File: config.mk
export PLATFORM = asap7
export DESIGN_NAME = btn_debounce_rstgen
export DESIGN_NICKNAME = d
export VERILOG_FILES = /design/src/rtl/btn_pkg.sv /design/src/rtl/btn_channel.sv /design/src/rtl/btn_debounce_rstgen.sv
export SDC_FILE = /design/constraint.sdc
export NUM_CORES = 1
export LEC_CHECK = 0
export ABC_AREA = 1
export BUFFER_PORTS_ARGS = -buffer_cell BUFx2_ASAP7_75t_R
export CAP_MARGIN = 20
export CORE_MARGIN = 1.5
export CORE_UTILIZATION = 63
export CORNER = WC
export CTS_CLUSTER_DIAMETER = 50
export CTS_CLUSTER_SIZE = 30
export DETAILED_ROUTE_END_ITERATION = 8
export GPL_TIMING_DRIVEN = 0
export PLACE_DENSITY = 0.82
export SYNTH_ARGS = -nofsm -noshare
export SYNTH_HDL_FRONTEND = slang
export SYNTH_SLANG_ARGS = --single-unit
File: constraint.sdc
# times in ps, capacitances in fF
create_clock -name clk -period 640 [get_ports clk]
set_clock_uncertainty 20 [all_clocks]
set_input_delay 64 -clock clk [delete_from_list [all_inputs] [get_ports clk]]
set_output_delay 64 -clock clk [all_outputs]
set_load 5 [all_outputs]
File: src/rtl/btn_pkg.sv
// Shared types and constants for the button debouncer / reset generator.
package btn_pkg;

  typedef enum logic [2:0] {
    ST_IDLE,
    ST_PRESS_WAIT,
    ST_PRESSED,
    ST_HELD,
    ST_REL_WAIT
  } btn_state_e;

  // Dividing a clock frequency in Hz by this gives cycles per millisecond.
  localparam int unsigned MS_DIVISOR = 1000;

  function automatic int unsigned ms_to_cycles(input int unsigned clk_freq,
                                               input int unsigned ms);
    return (clk_freq / MS_DIVISOR) * ms;
  endfunction

  // Counters only need to reach threshold-1; the extra bit keeps threshold=1 legal.
  function automatic int unsigned cnt_width(input int unsigned threshold);
    return $clog2(threshold) + 1;
  endfunction

endpackage

File: src/rtl/btn_channel.sv
// One button channel: 2-flop synchronizer, debounce FSM, press/release/long pulses.
module btn_channel
  import btn_pkg::*;
#(
  parameter int unsigned DEB_CYCLES  = 4,
  parameter int unsigned LONG_CYCLES = 20
) (
  input  logic clk,
  input  logic rst_n,
  input  logic btn_n_i,
  output logic level_o,
  output logic press_o,
  output logic release_o,
  output logic long_o,
  output logic held_o,
  output logic idle_o
);

  localparam int unsigned DW = cnt_width(DEB_CYCLES);
  localparam int unsigned HW = cnt_width(LONG_CYCLES);
  localparam logic [DW-1:0] DEB_LAST  = DW'(DEB_CYCLES - 1);
  localparam logic [HW-1:0] HOLD_LAST = HW'(LONG_CYCLES - 1);
  // btn_long is visible in the cycle the hold counter is about to reach LONG_CYCLES-1.
  localparam logic [HW-1:0] LONG_FIRE = (LONG_CYCLES >= 2) ? HW'(LONG_CYCLES - 2) : '0;

  logic [1:0]    sync_q;
  btn_state_e    state_q, state_d;
  logic [DW-1:0] deb_q, deb_d;
  logic [HW-1:0] hold_q, hold_d;
  logic          was_held_q, was_held_d;
  logic          sample;
  logic          press, release_p, long_p;

  assign sample = ~sync_q[1];

  // NOTE: sequential state uses non-blocking assignments so every flop samples
  // pre-edge values; the synchronizer resets to "released" (btn_n high).
  always_ff @(posedge clk or negedge rst_n) begin
    if (!rst_n) begin
      sync_q     <= 2'b11;
      state_q    <= ST_IDLE;
      deb_q      <= '0;
      hold_q     <= '0;
      was_held_q <= 1'b0;
    end else begin
      sync_q     <= {sync_q[0], btn_n_i};
      state_q    <= state_d;
      deb_q      <= deb_d;
      hold_q     <= hold_d;
      was_held_q <= was_held_d;
    end
  end

  // NOTE: every output of this block gets a default first so no latch is inferred.
  always_comb begin
    state_d    = state_q;
    deb_d      = deb_q;
    hold_d     = hold_q;
    was_held_d = was_held_q;
    press      = 1'b0;
    release_p  = 1'b0;
    long_p     = 1'b0;
    case (state_q)
      ST_IDLE: begin
        if (sample) begin
          state_d = ST_PRESS_WAIT;
          deb_d   = '0;
        end
      end
      ST_PRESS_WAIT: begin
        if (!sample) begin
          state_d = ST_IDLE;
        end else if (deb_q == DEB_LAST) begin
          state_d    = ST_PRESSED;
          press      = 1'b1;
          hold_d     = '0;
          was_held_d = 1'b0;
        end else begin
          deb_d = deb_q + DW'(1);
        end
      end
      ST_PRESSED: begin
        hold_d = (hold_q == HOLD_LAST) ? hold_q : hold_q + HW'(1);
        if (!sample) begin
          state_d = ST_REL_WAIT;
          deb_d   = '0;
        end else if (hold_q >= LONG_FIRE) begin
          state_d    = ST_HELD;
          long_p     = 1'b1;
          was_held_d = 1'b1;
        end
      end
      ST_HELD: begin
        if (!sample) begin
          state_d = ST_REL_WAIT;
          deb_d   = '0;
        end
      end
      ST_REL_WAIT: begin
        // A bounce back resumes where the press left off; the hold count is frozen here.
        if (sample) begin
          state_d = was_held_q ? ST_HELD : ST_PRESSED;
        end else if (deb_q == DEB_LAST) begin
          state_d   = ST_IDLE;
          release_p = 1'b1;
        end else begin
          deb_d = deb_q + DW'(1);
        end
      end
      default: state_d = ST_IDLE;
    endcase
  end

  assign press_o   = press;
  assign release_o = release_p;
  assign long_o    = long_p;
  assign level_o   = press || (state_q == ST_PRESSED) || (state_q == ST_HELD)
                     || (state_q == ST_REL_WAIT);
  assign held_o    = (state_q == ST_HELD);
  assign idle_o    = (state_q == ST_IDLE);

endmodule

File: src/rtl/btn_debounce_rstgen.sv
// Two debounced buttons plus a system reset generator with a dual-long-press soft reset.
module btn_debounce_rstgen
  import btn_pkg::*;
#(
  parameter int unsigned CLK_FREQ    = 27_000_000,
  parameter int unsigned DEB_CYCLES  = ms_to_cycles(CLK_FREQ, 10),
  parameter int unsigned LONG_CYCLES = CLK_FREQ,
  parameter int unsigned POR_CYCLES  = ms_to_cycles(CLK_FREQ, 1)
) (
  input  logic       clk,
  input  logic       rst_n,
  input  logic [1:0] btn_n,
  output logic       sys_rst_n,
  output logic [1:0] btn_level,
  output logic [1:0] btn_press,
  output logic [1:0] btn_release,
  output logic [1:0] btn_long
);

  localparam int unsigned PW = cnt_width(POR_CYCLES);
  localparam logic [PW-1:0] POR_LAST = PW'(POR_CYCLES - 1);

  logic [1:0]    ch_held, ch_idle;
  logic [PW-1:0] por_cnt_q, por_cnt_d;
  logic          rst_out_q, rst_out_d;
  logic          arm_q, arm_d;
  logic          soft_fire;

  for (genvar g = 0; g < 2; g++) begin : g_ch
    btn_channel #(
      .DEB_CYCLES (DEB_CYCLES),
      .LONG_CYCLES(LONG_CYCLES)
    ) u_ch (
      .clk      (clk),
      .rst_n    (rst_n),
      .btn_n_i  (btn_n[g]),
      .level_o  (btn_level[g]),
      .press_o  (btn_press[g]),
      .release_o(btn_release[g]),
      .long_o   (btn_long[g]),
      .held_o   (ch_held[g]),
      .idle_o   (ch_idle[g])
    );
  end

  // Fires in the cycle the second channel's btn_long pulses (or both together).
  assign soft_fire = arm_q && (&(ch_held | btn_long));

  always_comb begin
    por_cnt_d = por_cnt_q;
    rst_out_d = rst_out_q;
    arm_d     = arm_q;
    if (soft_fire) begin
      rst_out_d = 1'b0;
      por_cnt_d = '0;
      arm_d     = 1'b0;
    end else begin
      if (&ch_idle) arm_d = 1'b1;
      if (!rst_out_q) begin
        if (por_cnt_q == POR_LAST) rst_out_d = 1'b1;
        else                       por_cnt_d = por_cnt_q + PW'(1);
      end
    end
  end

  // sys_rst_n drops asynchronously with rst_n and is only ever released by a clk edge.
  always_ff @(posedge clk or negedge rst_n) begin
    if (!rst_n) begin
      por_cnt_q <= '0;
      rst_out_q <= 1'b0;
      arm_q     <= 1'b1;
    end else begin
      por_cnt_q <= por_cnt_d;
      rst_out_q <= rst_out_d;
      arm_q     <= arm_d;
    end
  end

  assign sys_rst_n = rst_out_q;

endmodule

Word-level counts from Yosys, hierarchy flattened
Cells that the tools add are included.
Storage, ports and cells
  register bits: 122
  bits in latches: 0
  bits in writable memories: 0
  bits in read-only memories: 0
  input port bits: 4
  output and inout bits: 9
  logic and storage cells: 161
  memories: 0
Cells by class
  $add $sub $neg: 5
  multipliers: 0
  div/mod/pow operators: 0
  order comparisons: 2
  equality and inequality tests: 39
  shift operators: 0
  multiplexer cells: 74
  bitwise gates (word level): 1
  reduce and logical (&&, ||, !) cells: 27
Operators with widths (number)
  20-bit two-way mux: 10
  20-bit one-hot mux with 4 select lines: 2
  26-bit two-way mux: 6
  26-bit one-hot mux with 2 select lines: 2
  26-bit by 1-bit adder with 26-bit output, second input constant: 2
  26-bit by 25-bit == test with 1-bit output, second input constant: 2
  26-bit by 25-bit greater-or-equal comparator with 1-bit output, second input constant: 2
  16-bit two-way mux: 3
  3-bit two-way mux: 16
  20-bit by 1-bit adder with 20-bit output, second input constant: 2
  20-bit by 19-bit == test with 1-bit output, second input constant: 2
  1-bit two-way mux: 31
  3-bit one-hot mux with 5 select lines: 2
  5-bit AND reduction: 6
  2-bit inequality test, second input constant: 11
  2-bit by 1-bit inequality test with 1-bit output, second input constant: 9
  16-bit by 1-bit adder with 16-bit output, second input constant: 1
  16-bit by 15-bit == test with 1-bit output, second input constant: 1
  3-bit by 2-bit == test with 1-bit output, second input constant: 4
  3-bit by 1-bit inequality test with 1-bit output, second input constant: 4
  4-bit AND reduction: 2
  4-bit nonzero test: 2
  3-bit by 1-bit == test with 1-bit output, second input constant: 2
  3-bit == test, second input constant: 2
  other kinds (9): 22

Longest topological paths before layout
Gate-level depths: netlist (run 1).
  depth in word-level cells: 9
  gate-level depth with buffers: 11
  gate-level depth less buffers: 11

Hierarchy
Synthesis (run 1) repeated with hierarchy kept, for this count alone.
Second synthesis, totals
  cell total of the unflattened synthesis: 1102
  area total of the unflattened synthesis: 144.867 um^2
Modules (own cells, without submodules)
  btn_channel: times used 2, cells an instance 464, area each 61.659 um^2, seq. area each 19.712 um^2
  btn_debounce_rstgen: times used 1, cells an instance 174, area each 21.549 um^2, seq. area each 6.823 um^2

Worst setup path after synthesis (run 1)
No wires, ideal clock.
  path type: register to register
  from: register g_ch[0].u_ch.state_q[0]
  to: register g_ch[0].u_ch.deb_q[7]
  setup time: 34.3 ps
  arrival time: 453.4 ps
  required time: 585.7 ps
  setup slack: 132.3 ps
  cell stages (with the launch flop): 11
  buffers on the path: 1
  period minus slack after synthesis: 507.7 ps
  cell sequence: DFFASRHQNx1 -> INVx3 -> OR3x1 -> INVx2 -> NOR2x1 -> OA21x2 -> AOI21x1 -> INVx2 -> BUFx6f -> OA21x2 -> NOR2x2
Between the ends
  longest elaborated chain between the ends: 4
  elaborated cells between the ends (all ways): 13
  classes of those cells: 8 x eq/ne; 1 x mux; 4 x reduce/logical
RTL lines
  from (decl): RTL line btn_channel.sv:27  | btn_state_e state_q, state_d;
  from (signal assigned): RTL line btn_channel.sv:47  | state_q <= state_d;
  3-bit by 2-bit == test with 1-bit output: RTL line btn_channel.sv:63  | case (state_q)
  2-bit OR reduction (no source line)
  2-bit by 1-bit inequality test with 1-bit output (no source line) or 4-bit nonzero test (tied branches)
  5-bit AND reduction (no source line)
  to (signal assigned): RTL line btn_channel.sv:42  | deb_q <= '0;
  to (signal assigned): RTL line btn_channel.sv:48  | deb_q <= deb_d;
  to (decl): RTL line btn_channel.sv:28  | logic [DW-1:0] deb_q, deb_d;
Several ways; a longest one is shown, not always the timed one.
A chain may end at the register's enable or synchronous reset.

Worst setup path after layout (run 1)
  from: register g_ch[1].u_ch.hold_q[23]
  to: output btn_long[1]
Between the ends
  longest elaborated chain between the ends: 4
RTL lines
  from (decl): RTL line btn_channel.sv:29  | logic [HW-1:0] hold_q, hold_d;
  from (signal assigned): RTL line btn_channel.sv:49  | hold_q <= hold_d;
  26-bit by 25-bit greater-or-equal comparator with 1-bit output: RTL line btn_channel.sv:87  | end else if (hold_q >= LONG_FIRE) begin
  1-bit two-way mux: RTL line btn_channel.sv:87
  1-bit two-way mux: RTL line btn_channel.sv:84  | if (!sample) begin
  1-bit two-way mux: RTL line btn_channel.sv:63
  to (decl): RTL line btn_debounce_rstgen.sv:17  | output logic [1:0] btn_long
No other way between the ends.

==> parameters.txt, run 1 <==
Parameter                              Value

STA
  Number of pins with negative max-slew slack in the final report    0
  Setup_tns    0 ps
  Period minus WS final    615 ps
  Tightest slew margin relative to the limit    19.0%
  Final period utilization    96.1%
  Upper clock frequency limit    1.63 GHz
  Setup repair after global routing missed its margin    false
  Worst Max-Slew Pin Slew    259 ps
  Setup-failing EPs final    0
  Hold Vio Cnt, Final    0

Placement
  Port buffer count    12
  Final estimated routing congestion in global placement    0.579
  Number of placed cells counting well taps    1206
  Detailed placement HPWL    1.52 mm

Drt
  Number of iterations in the first detailed-routing pass    3
  Iteration-0 DRC count of the detailed router    210
  WL/cell    1.67 microns
  Remaining design rule violation count    0
  Wire length the detailed router placed on M2    822 microns
  Post-route ant nets    0
  Post-Route WL    2.12 mm
  M3 Wirelength    1.11 mm
  Number of vias in the routed layout    8621
  Via-to-Cell Ratio    6.82
  M4 wirelength from detailed routing    158 microns

Yosys
  Number of distinct library cells after synthesis    35
  Flop and latch count out of synthesis    122
  Basic-gate share of the synthesized area counting and, or, nand and nor cells    31.7%
  Synthesized area per cell    0.130 sq um
  Combinational family with the most area after synthesis    simple AND/OR/NAND/NOR gates
  XOR/XNOR share of the synthesized area    5.22%
  Share of synthesized area occupied by flip-flops and latches    36.7%
  Cell area after synthesis    126 sq um
  Primary FF master, synth    DFFASRHQNx1
  Compound-gate portion of the synthesized area    19.1%
  Ys Warns    1
  Arithmetic-cell share of the synthesized area counting full adders, half adders and majority gates    0%
  Fraction of synthesis flops using an asynchronous set or reset pin    100%
  Post-synthesis instance total    969

Clocking
  Reg clk slew, reported paths    22 ps
  CTS tree    built
  Number of buffers inserted during clock tree synthesis    17
  Master cell of the clock root buffer    BUFx4
  Clock latency on the worst-skew pair    124 ps
  Maximum clock insertion buffer count    2
  Maximum level of the CTS H-tree    4
  Clock net sink count    122

Pwr
  Power density over the cells    4380 nW/um^2
  Standby leakage power    1580 nW
  Maximum ir drop on the vdd rail    2.04 mV

Setup path
  Source of the worst register-to-register timing path    g_ch[0].u_ch.state_q[0]
  Crit-path max FO    3
  Startpoint kind of the worst setup timing path    flip-flop
  Top cell by count, worst path    NOR2x1
  Worst Reg-to-Reg Cells    10
  RR Endpoint    g_ch[0].u_ch.deb_q[7]
  Cells traversed along the worst timing path    INVx1 -> NAND2x1 -> NOR2x1 -> NAND2x1 -> NOR2x1 -> AOI21x1 -> NOR2x1 -> BUFx2 -> BUFx2
  Start-to-end type of the worst setup path    reg -> out
  Required time of the critical path    556 ps
  Arrival time at the worst endpoint    531 ps
  Worst stage delay on the critical path    104 ps
  Reg2Reg Setup Slack    76 ps
  Critical Path Slowest Stage Cell    DFFASRHQNx1
  Element type at the critical path end    output port

Global route
  Largest net degree at the start of global routing    47
  Total track usage    8.85%
  Congestion Overflow GR    0
  Wire length of the first global-routing pass    3.58 mm
  Number of global-route vias before repair    8007

Floorplan
  Die Outline Area    294 sq um
  Count of pins on the block boundary    13
  Std-Cell Core Area    194 sq um
  Starting density of the core    64.9%
  Die Width    17.1 microns
  Height of the die    17.1 microns
  Number of standard-cell rows in the floorplan    51

Layout
  Nets    1154
  Share of final-layout standard cells stronger than drive strength 1    21.4%
  Fill cells    1025
  Count of antenna diodes in the layout    0
  Non-filler instance count after layout    1265
  Synthesis-to-layout area growth    13.9%

Job
  Total of max-cap violations    0

Worst hold path
  Path type of the worst min-delay path    in -> async

Outcome
  Result of the run    finished clean
## worst max path at each step
stage	from	end	slack [ps]	cells past startpoint
final	g_ch[1].u_ch.hold_q[23]	btn_long[1]	25	9
after global routing	g_ch[0].u_ch.deb_q[0]	btn_level[0]	3	10
after CTS	g_ch[1].u_ch.deb_q[18]	btn_level[1]	10	7
after detailed placement	g_ch[0].u_ch.deb_q[0]	btn_level[0]	74	10
after global placement	rst_n	arm_q	53	1
after floorplan	g_ch[0].u_ch.state_q[0]	g_ch[0].u_ch.deb_q[7]	132	10
## area by class of cell
class                   instances  area [sq um]  area share, %
multi-input cells             683          70.9           49.4
flip-flops and latches        122          46.2           32.2
inverters                     130          5.96           4.15
tie cells                     122          5.34           3.72
clock buffers                  24          4.71           3.28
repair buffers                 41          3.65           2.54
plain buffers                  33          3.18           2.21
well taps                     102          2.97           2.07
clock inverters                 8         0.642          0.447
## cells in the mapped netlist (5+ instances only)
cell type,count,area [sq um]
XOR2x2,35,5.61
AO21x1,44,3.85
NAND2x2,5,0.729
AOI21x1,40,4.67
NOR2x2,8,1.17
NOR2x1,119,10.4
OR3x1,24,2.10
BUFx2,17,1.24
NAND2x1,127,11.1
XNOR2x2,6,0.962
DFFASRHQNx1,122,46.2
NAND3x1,16,2.57
OAI22x1,19,2.77
OA21x2,29,2.96
AND3x1,60,5.25
OR4x1,6,0.612
INVx2,11,0.642
BUFx6f,6,0.875
OAI21x1,79,9.21
AND2x2,35,3.06
NOR3x1,5,0.802
INVx1,116,5.07
BUFx3,9,0.787
AND4x1,15,1.53
## where the power goes
part	switching [mW]	total, mW	internal [mW]	leakage [nW]
sequential	0.0245	0.168	0.143	236
clock	0.0760	0.199	0.123	106
combinational	0.157	0.262	0.103	1240
## state kept, by name (all words and copies together) (netlist names)
signal,cells
g_ch.u_ch.state_q,6
sys_rst_n,1
g_ch.u_ch.was_held_q,2
g_ch.u_ch.deb_q,40
g_ch.u_ch.sync_q,4
por_cnt_q,16
g_ch.u_ch.hold_q,52
arm_q,1
## worst max-delay path, delay by kind of cell (launching register included)
family	cells	cell delay (ps)
compound gates	1	40
simple gates	5	144
flops	1	104
buf+inv	3	117
## placed cells by master (no fill, tap or decap), drive strengths merged, types with 19 or more instances in the layout
cell and count:
OAI22 19, DFFASRHQN 122, AND2 36, NAND2 132
BUF 98, OA21 29, AND3 60, INV 138
OAI21 79, XOR2 35, AO21 45, NOR2 127
OR3 24, TIEHI 122, AOI21 40
## per-stage QoR
step | cell area, sq um | power (mW) | setup WS (ps) | utilization [%] | hold WS (ps)
final | 144 | 0.628 | 24.7 | 74.0 | 20.1
after floorplan | 131 | 0.390 | 132 | - | 1.16
after global placement | 135 | 0.419 | 53.4 | 69.7 | 50.8
after global routing | 144 | 0.651 | 3.04 | 74.0 | 18.7
after detailed placement | 136 | 0.424 | 74.0 | 70.1 | 50.6
after CTS | 143 | 0.626 | 9.58 | 73.5 | 20.5
## timing repair
item	4_1_cts	5_1_grt
hold buffers	12	0
pin swaps	1	1
hold endpoints to repair	39	0
setup buffers	6	9
gates resized for setup	2	3
endpoints found under the setup margin	2	4
## per-layer routing
layer | track usage, % | vias to the layer above | part of all wire, %
M4 | 1.76 | 41 | 7.5
M7 | 0 | - | 0
M5 | 1.70 | 0 | 1.4
M3 | 18.5 | 383 | 52
M1 | - | 3381 | -
M2 | 21.0 | 4816 | 39
M6 | 0 | 0 | 0
## kinds of logic (layout without fill, tap and decap cells)
| kind of cell | after synthesis | count (layout) |
|---|---|---|
| AOI/OAI and AO/OA | 216 | 216 |
| xor gates and xnor gates | 41 | 41 |
| buffers and inverters | 163 | 236 |
| DFF | 122 | 122 |
| other | 1 | 122 |
| and+or+nand+nor | 426 | 426 |
No activity file was read; power rests on OpenSTA's default activity.
==> run 2, diff against run 1 <==
--- a/config.mk
+++ b/config.mk
@@ -6,7 +6,6 @@
 export NUM_CORES = 1
 export LEC_CHECK = 0
 export ABC_AREA = 1
-export BUFFER_PORTS_ARGS = -buffer_cell BUFx2_ASAP7_75t_R
 export CAP_MARGIN = 20
 export CORE_MARGIN = 1.5
 export CORE_UTILIZATION = 63
@@ -14,8 +13,9 @@
 export CTS_CLUSTER_DIAMETER = 50
 export CTS_CLUSTER_SIZE = 30
 export DETAILED_ROUTE_END_ITERATION = 8
+export DONT_BUFFER_PORTS = 1
 export GPL_TIMING_DRIVEN = 0
-export PLACE_DENSITY = 0.82
+export PLACE_DENSITY_LB_ADDON = 0.12
 export SYNTH_ARGS = -nofsm -noshare
 export SYNTH_HDL_FRONTEND = slang
 export SYNTH_SLANG_ARGS = --single-unit
==> run 2 against run 1 <==
  * Design area shrank 1.8%
  * First-iteration DRC count shrank 10%
  * Non-clock buffer count shrank 24
  * Hold slack lost 5.6 ps
==> parameters.txt, run 2 (same netlist as run 1, synthesis figures left out) <==
Parameter                              Value

Global route
  Global Route M2 Usage    21.1%
  Number of global-route vias before repair    7908
  Total track usage    8.78%
  Congestion Overflow GR    0
  M3 Use GR    18.1%
  Wire length of the first global-routing pass    3.54 mm
  M4 track demand over resource    2.03%
  Global-route layer with the greatest usage    M2
  Largest net degree at the start of global routing    65

Clocking
  Maximum clock insertion buffer count    2
  Maximum level of the CTS H-tree    4
  Number of buffers inserted during clock tree synthesis    17
  Clock net sink count    122
  Clock latency on the worst-skew pair    124 ps
  CTS tree    built
  Reg clk slew, reported paths    23 ps
  Master cell of the clock root buffer    BUFx4

Drt
  Remaining design rule violation count    0
  M4 wirelength from detailed routing    149 microns
  Number of vias in the routed layout    8489
  Via-to-Cell Ratio    6.84
  Number of iterations in the first detailed-routing pass    3
  Post-Route WL    2.07 mm
  M3 Wirelength    1.08 mm
  Iteration-0 DRC count of the detailed router    189
  Post-route ant nets    0
  WL/cell    1.67 microns
  Wire length the detailed router placed on M2    826 microns

STA
  Setup repair after global routing missed its margin    false
  Upper clock frequency limit    1.66 GHz
  Tightest slew margin relative to the limit    49.6%
  Final period utilization    94.4%
  Hold Vio Cnt, Final    0
  Number of pins with negative max-slew slack in the final report    0
  Period minus WS final    604 ps
  Worst Max-Slew Pin Slew    161 ps
  Setup_tns    0 ps
  Final Hold Slack    14.5 ps
  Setup-failing EPs final    0

Setup path
  Critical Path Slowest Stage Cell    DFFASRHQNx1
  Reg2Reg Setup Slack    81 ps
  Cells traversed along the worst timing path    NOR2x2 -> NAND2x2 -> INVx2 -> NAND3x1 -> NOR2x2 -> AND2x4 -> INVx2 -> NAND2x1 -> BUFx2
  Required time of the critical path    556 ps
  Start-to-end type of the worst setup path    reg -> out
  Worst stage delay on the critical path    101 ps
  Startpoint kind of the worst setup timing path    flip-flop
  Element type at the critical path end    output port
  Arrival time at the worst endpoint    520 ps
  Crit-path max FO    6

Placement
  Standard cell area after detailed placement    134 sq um
  Final estimated routing congestion in global placement    0.580
  Port buffer count    0
  Detailed placement HPWL    1.48 mm

Pwr
  Power density over the cells    4370 nW/um^2
  Total power of the final layout    617 uW
  Standby leakage power    1530 nW
  Maximum ir drop on the vdd rail    1.85 mV

Floorplan
  Height of the die    17.1 microns
  Number of standard-cell rows in the floorplan    51
  Count of pins on the block boundary    13
  Die Width    17.1 microns
  Starting density of the core    64.9%
  Die Outline Area    294 sq um
  Std-Cell Core Area    194 sq um

Layout
  Reg with most FFs    g_ch.u_ch.hold_q
  Synthesis-to-layout area growth    11.9%
  Share of final-layout standard cells stronger than drive strength 1    19.5%
  Count of antenna diodes in the layout    0
  Flip-flop count of the largest register after layout    52
  Most common library cell in the layout ignoring fill and taps    NAND2x1
  Registers with the most flip-flops    g_ch.u_ch.hold_q (52), g_ch.u_ch.deb_q (40), por_cnt_q (16)
  Nets    1130
  Leading cell types in the layout, fill and taps excluded    NAND2x1, DFFASRHQNx1, TIEHIx1, NOR2x1, INVx1
  Final design instance area without fill    141 sq um

Worst hold path
  Path type of the worst min-delay path    in -> async

Outcome
  Result of the run    finished clean

Job
  Total of max-cap violations    0
==> run 2: cell types whose count changed in the layout (fill, tap and decap cells not counted), sizes merged <==
cell | previous run | this run
BUF | 98 | 74
==> run 2: cell type report <==
| type | instances | area, sq um |
|---|---|---|
| multi-input combinational | 683 | 70.7 |
| fill | 1068 | 53.0 |
| sequential | 122 | 46.2 |
| inverter | 130 | 5.95 |
| tie | 122 | 5.34 |
| clock buffer | 24 | 4.61 |
| buffer | 33 | 3.16 |
| tap | 102 | 2.97 |
| timing repair buffer | 17 | 1.44 |
| clock inverter | 8 | 0.656 |
==> run 2: path summary, 6_finish.rpt <==
kind | start | end | cells past startpoint
hold reg to reg | g_ch[0].u_ch.sync_q[0] | g_ch[0].u_ch.sync_q[1] | 1
setup / recovery | g_ch[0].u_ch.deb_q[1] | btn_level[0] | 9
min in group clk | btn_n[0] | g_ch[0].u_ch.sync_q[0] | 5
hold / removal | rst_n | g_ch[0].u_ch.state_q[2] | 4
max in group asynchronous | rst_n | g_ch[0].u_ch.hold_q[9] | 5
setup reg to reg | g_ch[0].u_ch.state_q[0] | g_ch[0].u_ch.deb_q[7] | 10
==> run 2: worst max-delay path, delay by kind of cell, from the launching register on <==
kind / cells / cell delay (ps)
buf+inv: 3 / 90
flops: 1 / 101
simple gates: 6 / 201
==> run 2: layer usage <==
layer,vias up,part of all wire [%]
M7,-,0
M6,0,0
M5,0,1.1
M4,32,7.2
M3,371,52
M2,4751,40
M1,3335,-
==> run 2: power by group <==
part,switching [mW],total [mW],internal [mW]
Combinational,0.154,0.254,0.0981
Sequential,0.0253,0.168,0.143
Clock,0.0745,0.195,0.120
Total,0.254,0.617,0.361
==> run 2: timing repair <==
item / 4_1_cts / 5_1_grt
hold buffers: 15 / 0
pin swaps: 0 / 0
endpoints found under the hold margin: 124 / 0
setup endpoints to repair: 1 / 1
setup buffers: 2 / 0
==> run 2: metrics by stage <==
stage                     util, %  setup WS [ps]  std cells
final                        72.7           35.9       1241
after CTS                    72.7           16.1       1241
after floorplan                 -            132       1090
after global routing         72.7           9.83       1241
after global placement       69.2           91.9       1192
after detailed placement     69.2           91.7       1192
==> run 3, diff against run 2 <==
--- a/config.mk
+++ b/config.mk
@@ -5,7 +5,6 @@
 export SDC_FILE = /design/constraint.sdc
 export NUM_CORES = 1
 export LEC_CHECK = 0
-export ABC_AREA = 1
 export CAP_MARGIN = 20
 export CORE_MARGIN = 1.5
 export CORE_UTILIZATION = 63
==> run 3 against run 2 <==
  * Global-route usage increased by 0.22 points
  * Via count decreased by 16%
  * Utilization increased by 3.6 points
  * Critical endpoint is now g_ch[1].u_ch.hold_q[23]
  * Non-clock buffer count increased by 57
  * First-iteration DRC count increased by 23%
  * Sequential power decreased by 29%
  * Setup slack got worse by 24 ps
  * Power decreased by 38%
  * Hold slack got worse by 11 ps
  * Routed wire length decreased by 14%
==> parameters.txt, run 3 <==
Parameter                              Value

STA
  Number of pins with negative max-slew slack in the final report    0
  Tightest slew margin relative to the limit    48.8%
  Period minus WS final    628 ps
  Final period utilization    98.2%
  Setup-failing EPs final    0
  Hold Vio Cnt, Final    0
  Worst Max-Slew Pin Slew    164 ps
  Upper clock frequency limit    1.59 GHz
  Setup repair after global routing missed its margin    true

Global route
  Largest net degree at the start of global routing    74
  Total track usage    9.01%
  Wire length of the first global-routing pass    2.98 mm
  Congestion Overflow GR    0
  Number of global-route vias before repair    6519

Clocking
  Number of buffers inserted during clock tree synthesis    17
  Reg clk slew, reported paths    21 ps
  Clock latency on the worst-skew pair    123 ps
  Maximum level of the CTS H-tree    4
  Clock net sink count    122
  Master cell of the clock root buffer    BUFx4
  Maximum clock insertion buffer count    2
  CTS tree    built

Layout
  Registers with the most flip-flops    g_ch.u_ch.hold_q (52), g_ch.u_ch.deb_q (40), por_cnt_q (16)
  Reg with most FFs    g_ch.u_ch.hold_q
  Synthesis-to-layout area growth    18.0%
  Final design instance area without fill    120 sq um
  Nets    892
  Leading cell types in the layout, fill and taps excluded    DFFASRHQNx1, TIEHIx1, BUFx2, OR3x1, AND3x1
  Non-filler instance count after layout    993
  Count of antenna diodes in the layout    0
  Share of final-layout standard cells stronger than drive strength 1    33.0%
  Flip-flop count of the largest register after layout    52

Yosys
  Leading area contributor after synthesis    DFFASRHQNx1
  Synthesized area per cell    0.147 sq um
  Flop and latch count out of synthesis    122
  Ys Warns    1
  Cell area after synthesis    102 sq um
  Post-synth top area share    45.4%
  Top cell types by occurrence after synthesis    DFFASRHQNx1, OR3x1, AND3x1
  Share of synthesized area occupied by flip-flops and latches    45.4%
  Number of distinct library cells after synthesis    39
  Primary FF master, synth    DFFASRHQNx1
  Fraction of synthesis flops using an asynchronous set or reset pin    100%
  Biggest area contributors in the synthesized netlist    DFFASRHQNx1, OR3x1, AND3x1
  Most common cell in the synthesized netlist    DFFASRHQNx1
  Post-synthesis instance total    694

Drt
  Iteration-0 DRC count of the detailed router    232
  M4 wirelength from detailed routing    147 microns
  WL/cell    1.79 microns
  Via-to-Cell Ratio    7.21
  Post-route ant nets    0
  Post-Route WL    1.78 mm
  Number of iterations in the first detailed-routing pass    4
  Wire length the detailed router placed on M2    618 microns
  Remaining design rule violation count    0
  Number of vias in the routed layout    7159
  M3 Wirelength    988 microns

Job
  Total of max-cap violations    0

Setup path
  Element type at the critical path end    flip-flop
  Required time of the critical path    709 ps
  Startpoint kind of the worst setup timing path    flip-flop
  Crit-path max FO    10
  Start-to-end type of the worst setup path    reg -> reg
  Arrival time at the worst endpoint    698 ps

Pwr
  Power density over the cells    3200 nW/um^2
  Maximum ir drop on the vdd rail    1.46 mV
  Standby leakage power    1390 nW

Placement
  Detailed placement HPWL    1.17 mm
  Number of placed cells counting well taps    907
  Final estimated routing congestion in global placement    0.595
  Standard cell area after detailed placement    110 sq um
  Port buffer count    0

Outcome
  Result of the run    finished clean

Floorplan
  Std-Cell Core Area    158 sq um
  Die Width    15.7 microns
  Die Outline Area    247 sq um
  Number of standard-cell rows in the floorplan    46
  Starting density of the core    64.6%
  Count of pins on the block boundary    13
  Height of the die    15.7 microns

Worst hold path
  Path type of the worst min-delay path    in -> async
run 3: changes by cell type after synthesis, moves of 35 or more:
cell     change
NOR2x1      -99
NAND2x1     -86
INVx1       -68
OAI21x1     -38
OR3x1       +38
AOI21x1     -35
run 3: worst max-delay path, cell delays in order, from the launching register on:
cell and delay (ps):
DFFASRHQNx1 100, OR2x2 49, OR5x1 74, OR5x1 78, BUFx2 41, AO21x1 38, BUFx3 43, OR3x1 62
XOR2x2 56, AND2x2 28
run 3: cells by family after synthesis:
family	share of synthesized area, %
and+or+nand+nor	29.7
DFF	45.4
AOI/OAI and AO/OA	12.2
buffers and inverters	6.47
xor gates and xnor gates	6.18
other	0.0429
run 3: cell type report:
cell class              count  area, sq um
multi-input cells         469         49.6
flip-flops and latches    122         46.2
fillers                   770         37.4
tie cells                 122         5.34
clock buffers              29         5.28
plain buffers              52         4.39
repair buffers             55         4.26
well taps                  92         2.68
inverters                  49         2.23
clock inverters             3        0.233
run 3: worst paths after layout:
kind / start / to / slack [ps] / cells after the start
worst max-delay path: g_ch[1].u_ch.deb_q[11] / g_ch[1].u_ch.hold_q[23] / 12 / 9
max in group asynchronous: rst_n / g_ch[1].u_ch.hold_q[22] / 439 / 5
worst min-delay path: rst_n / g_ch[0].u_ch.deb_q[16] / 3 / 4
min in group clk: btn_n[1] / g_ch[1].u_ch.sync_q[0] / 28 / 5
worst max register to register: g_ch[1].u_ch.deb_q[11] / g_ch[1].u_ch.hold_q[23] / 12 / 9
worst min register to register: g_ch[0].u_ch.sync_q[0] / g_ch[0].u_ch.sync_q[1] / 47 / 1
run 3: repair_timing:
action                                  4_1_cts  5_1_grt
setup buffers                                17       23
hold endpoints to repair                    124        0
hold buffers                                 15        0
endpoints found under the setup margin        6       10
pin swaps                                     2        3
run 3: where the power goes:
part	internal, mW	switching (mW)	total, mW
Clock	0.132	0.0683	0.200
Combinational	0.0265	0.0363	0.0639
Sequential	0.114	0.00537	0.120
run 3: per-stage QoR:
step                power [mW]  TNS (ps)  setup slack [ps]  util [%]  hold WS, ps
floorplan                0.171         0              46.2         -         1.16
global placement         0.176         0              7.06      69.7         15.3
detailed placement       0.177         0              2.29      69.7         19.5
CTS                      0.385         0             0.248      75.2         3.02
global route             0.397     -7.66             -6.73      76.3         3.14
finish                   0.384         0              11.7      76.3         3.46
run 3: per-layer routing:
layer,share of wire (%),vias up,global-route usage [%]
M4,8.3,43,2.00
M5,1.5,0,2.22
M2,35,4017,19.7
M1,-,2671,-
M6,0,0,0
M7,0,-,0
M3,55,428,19.7
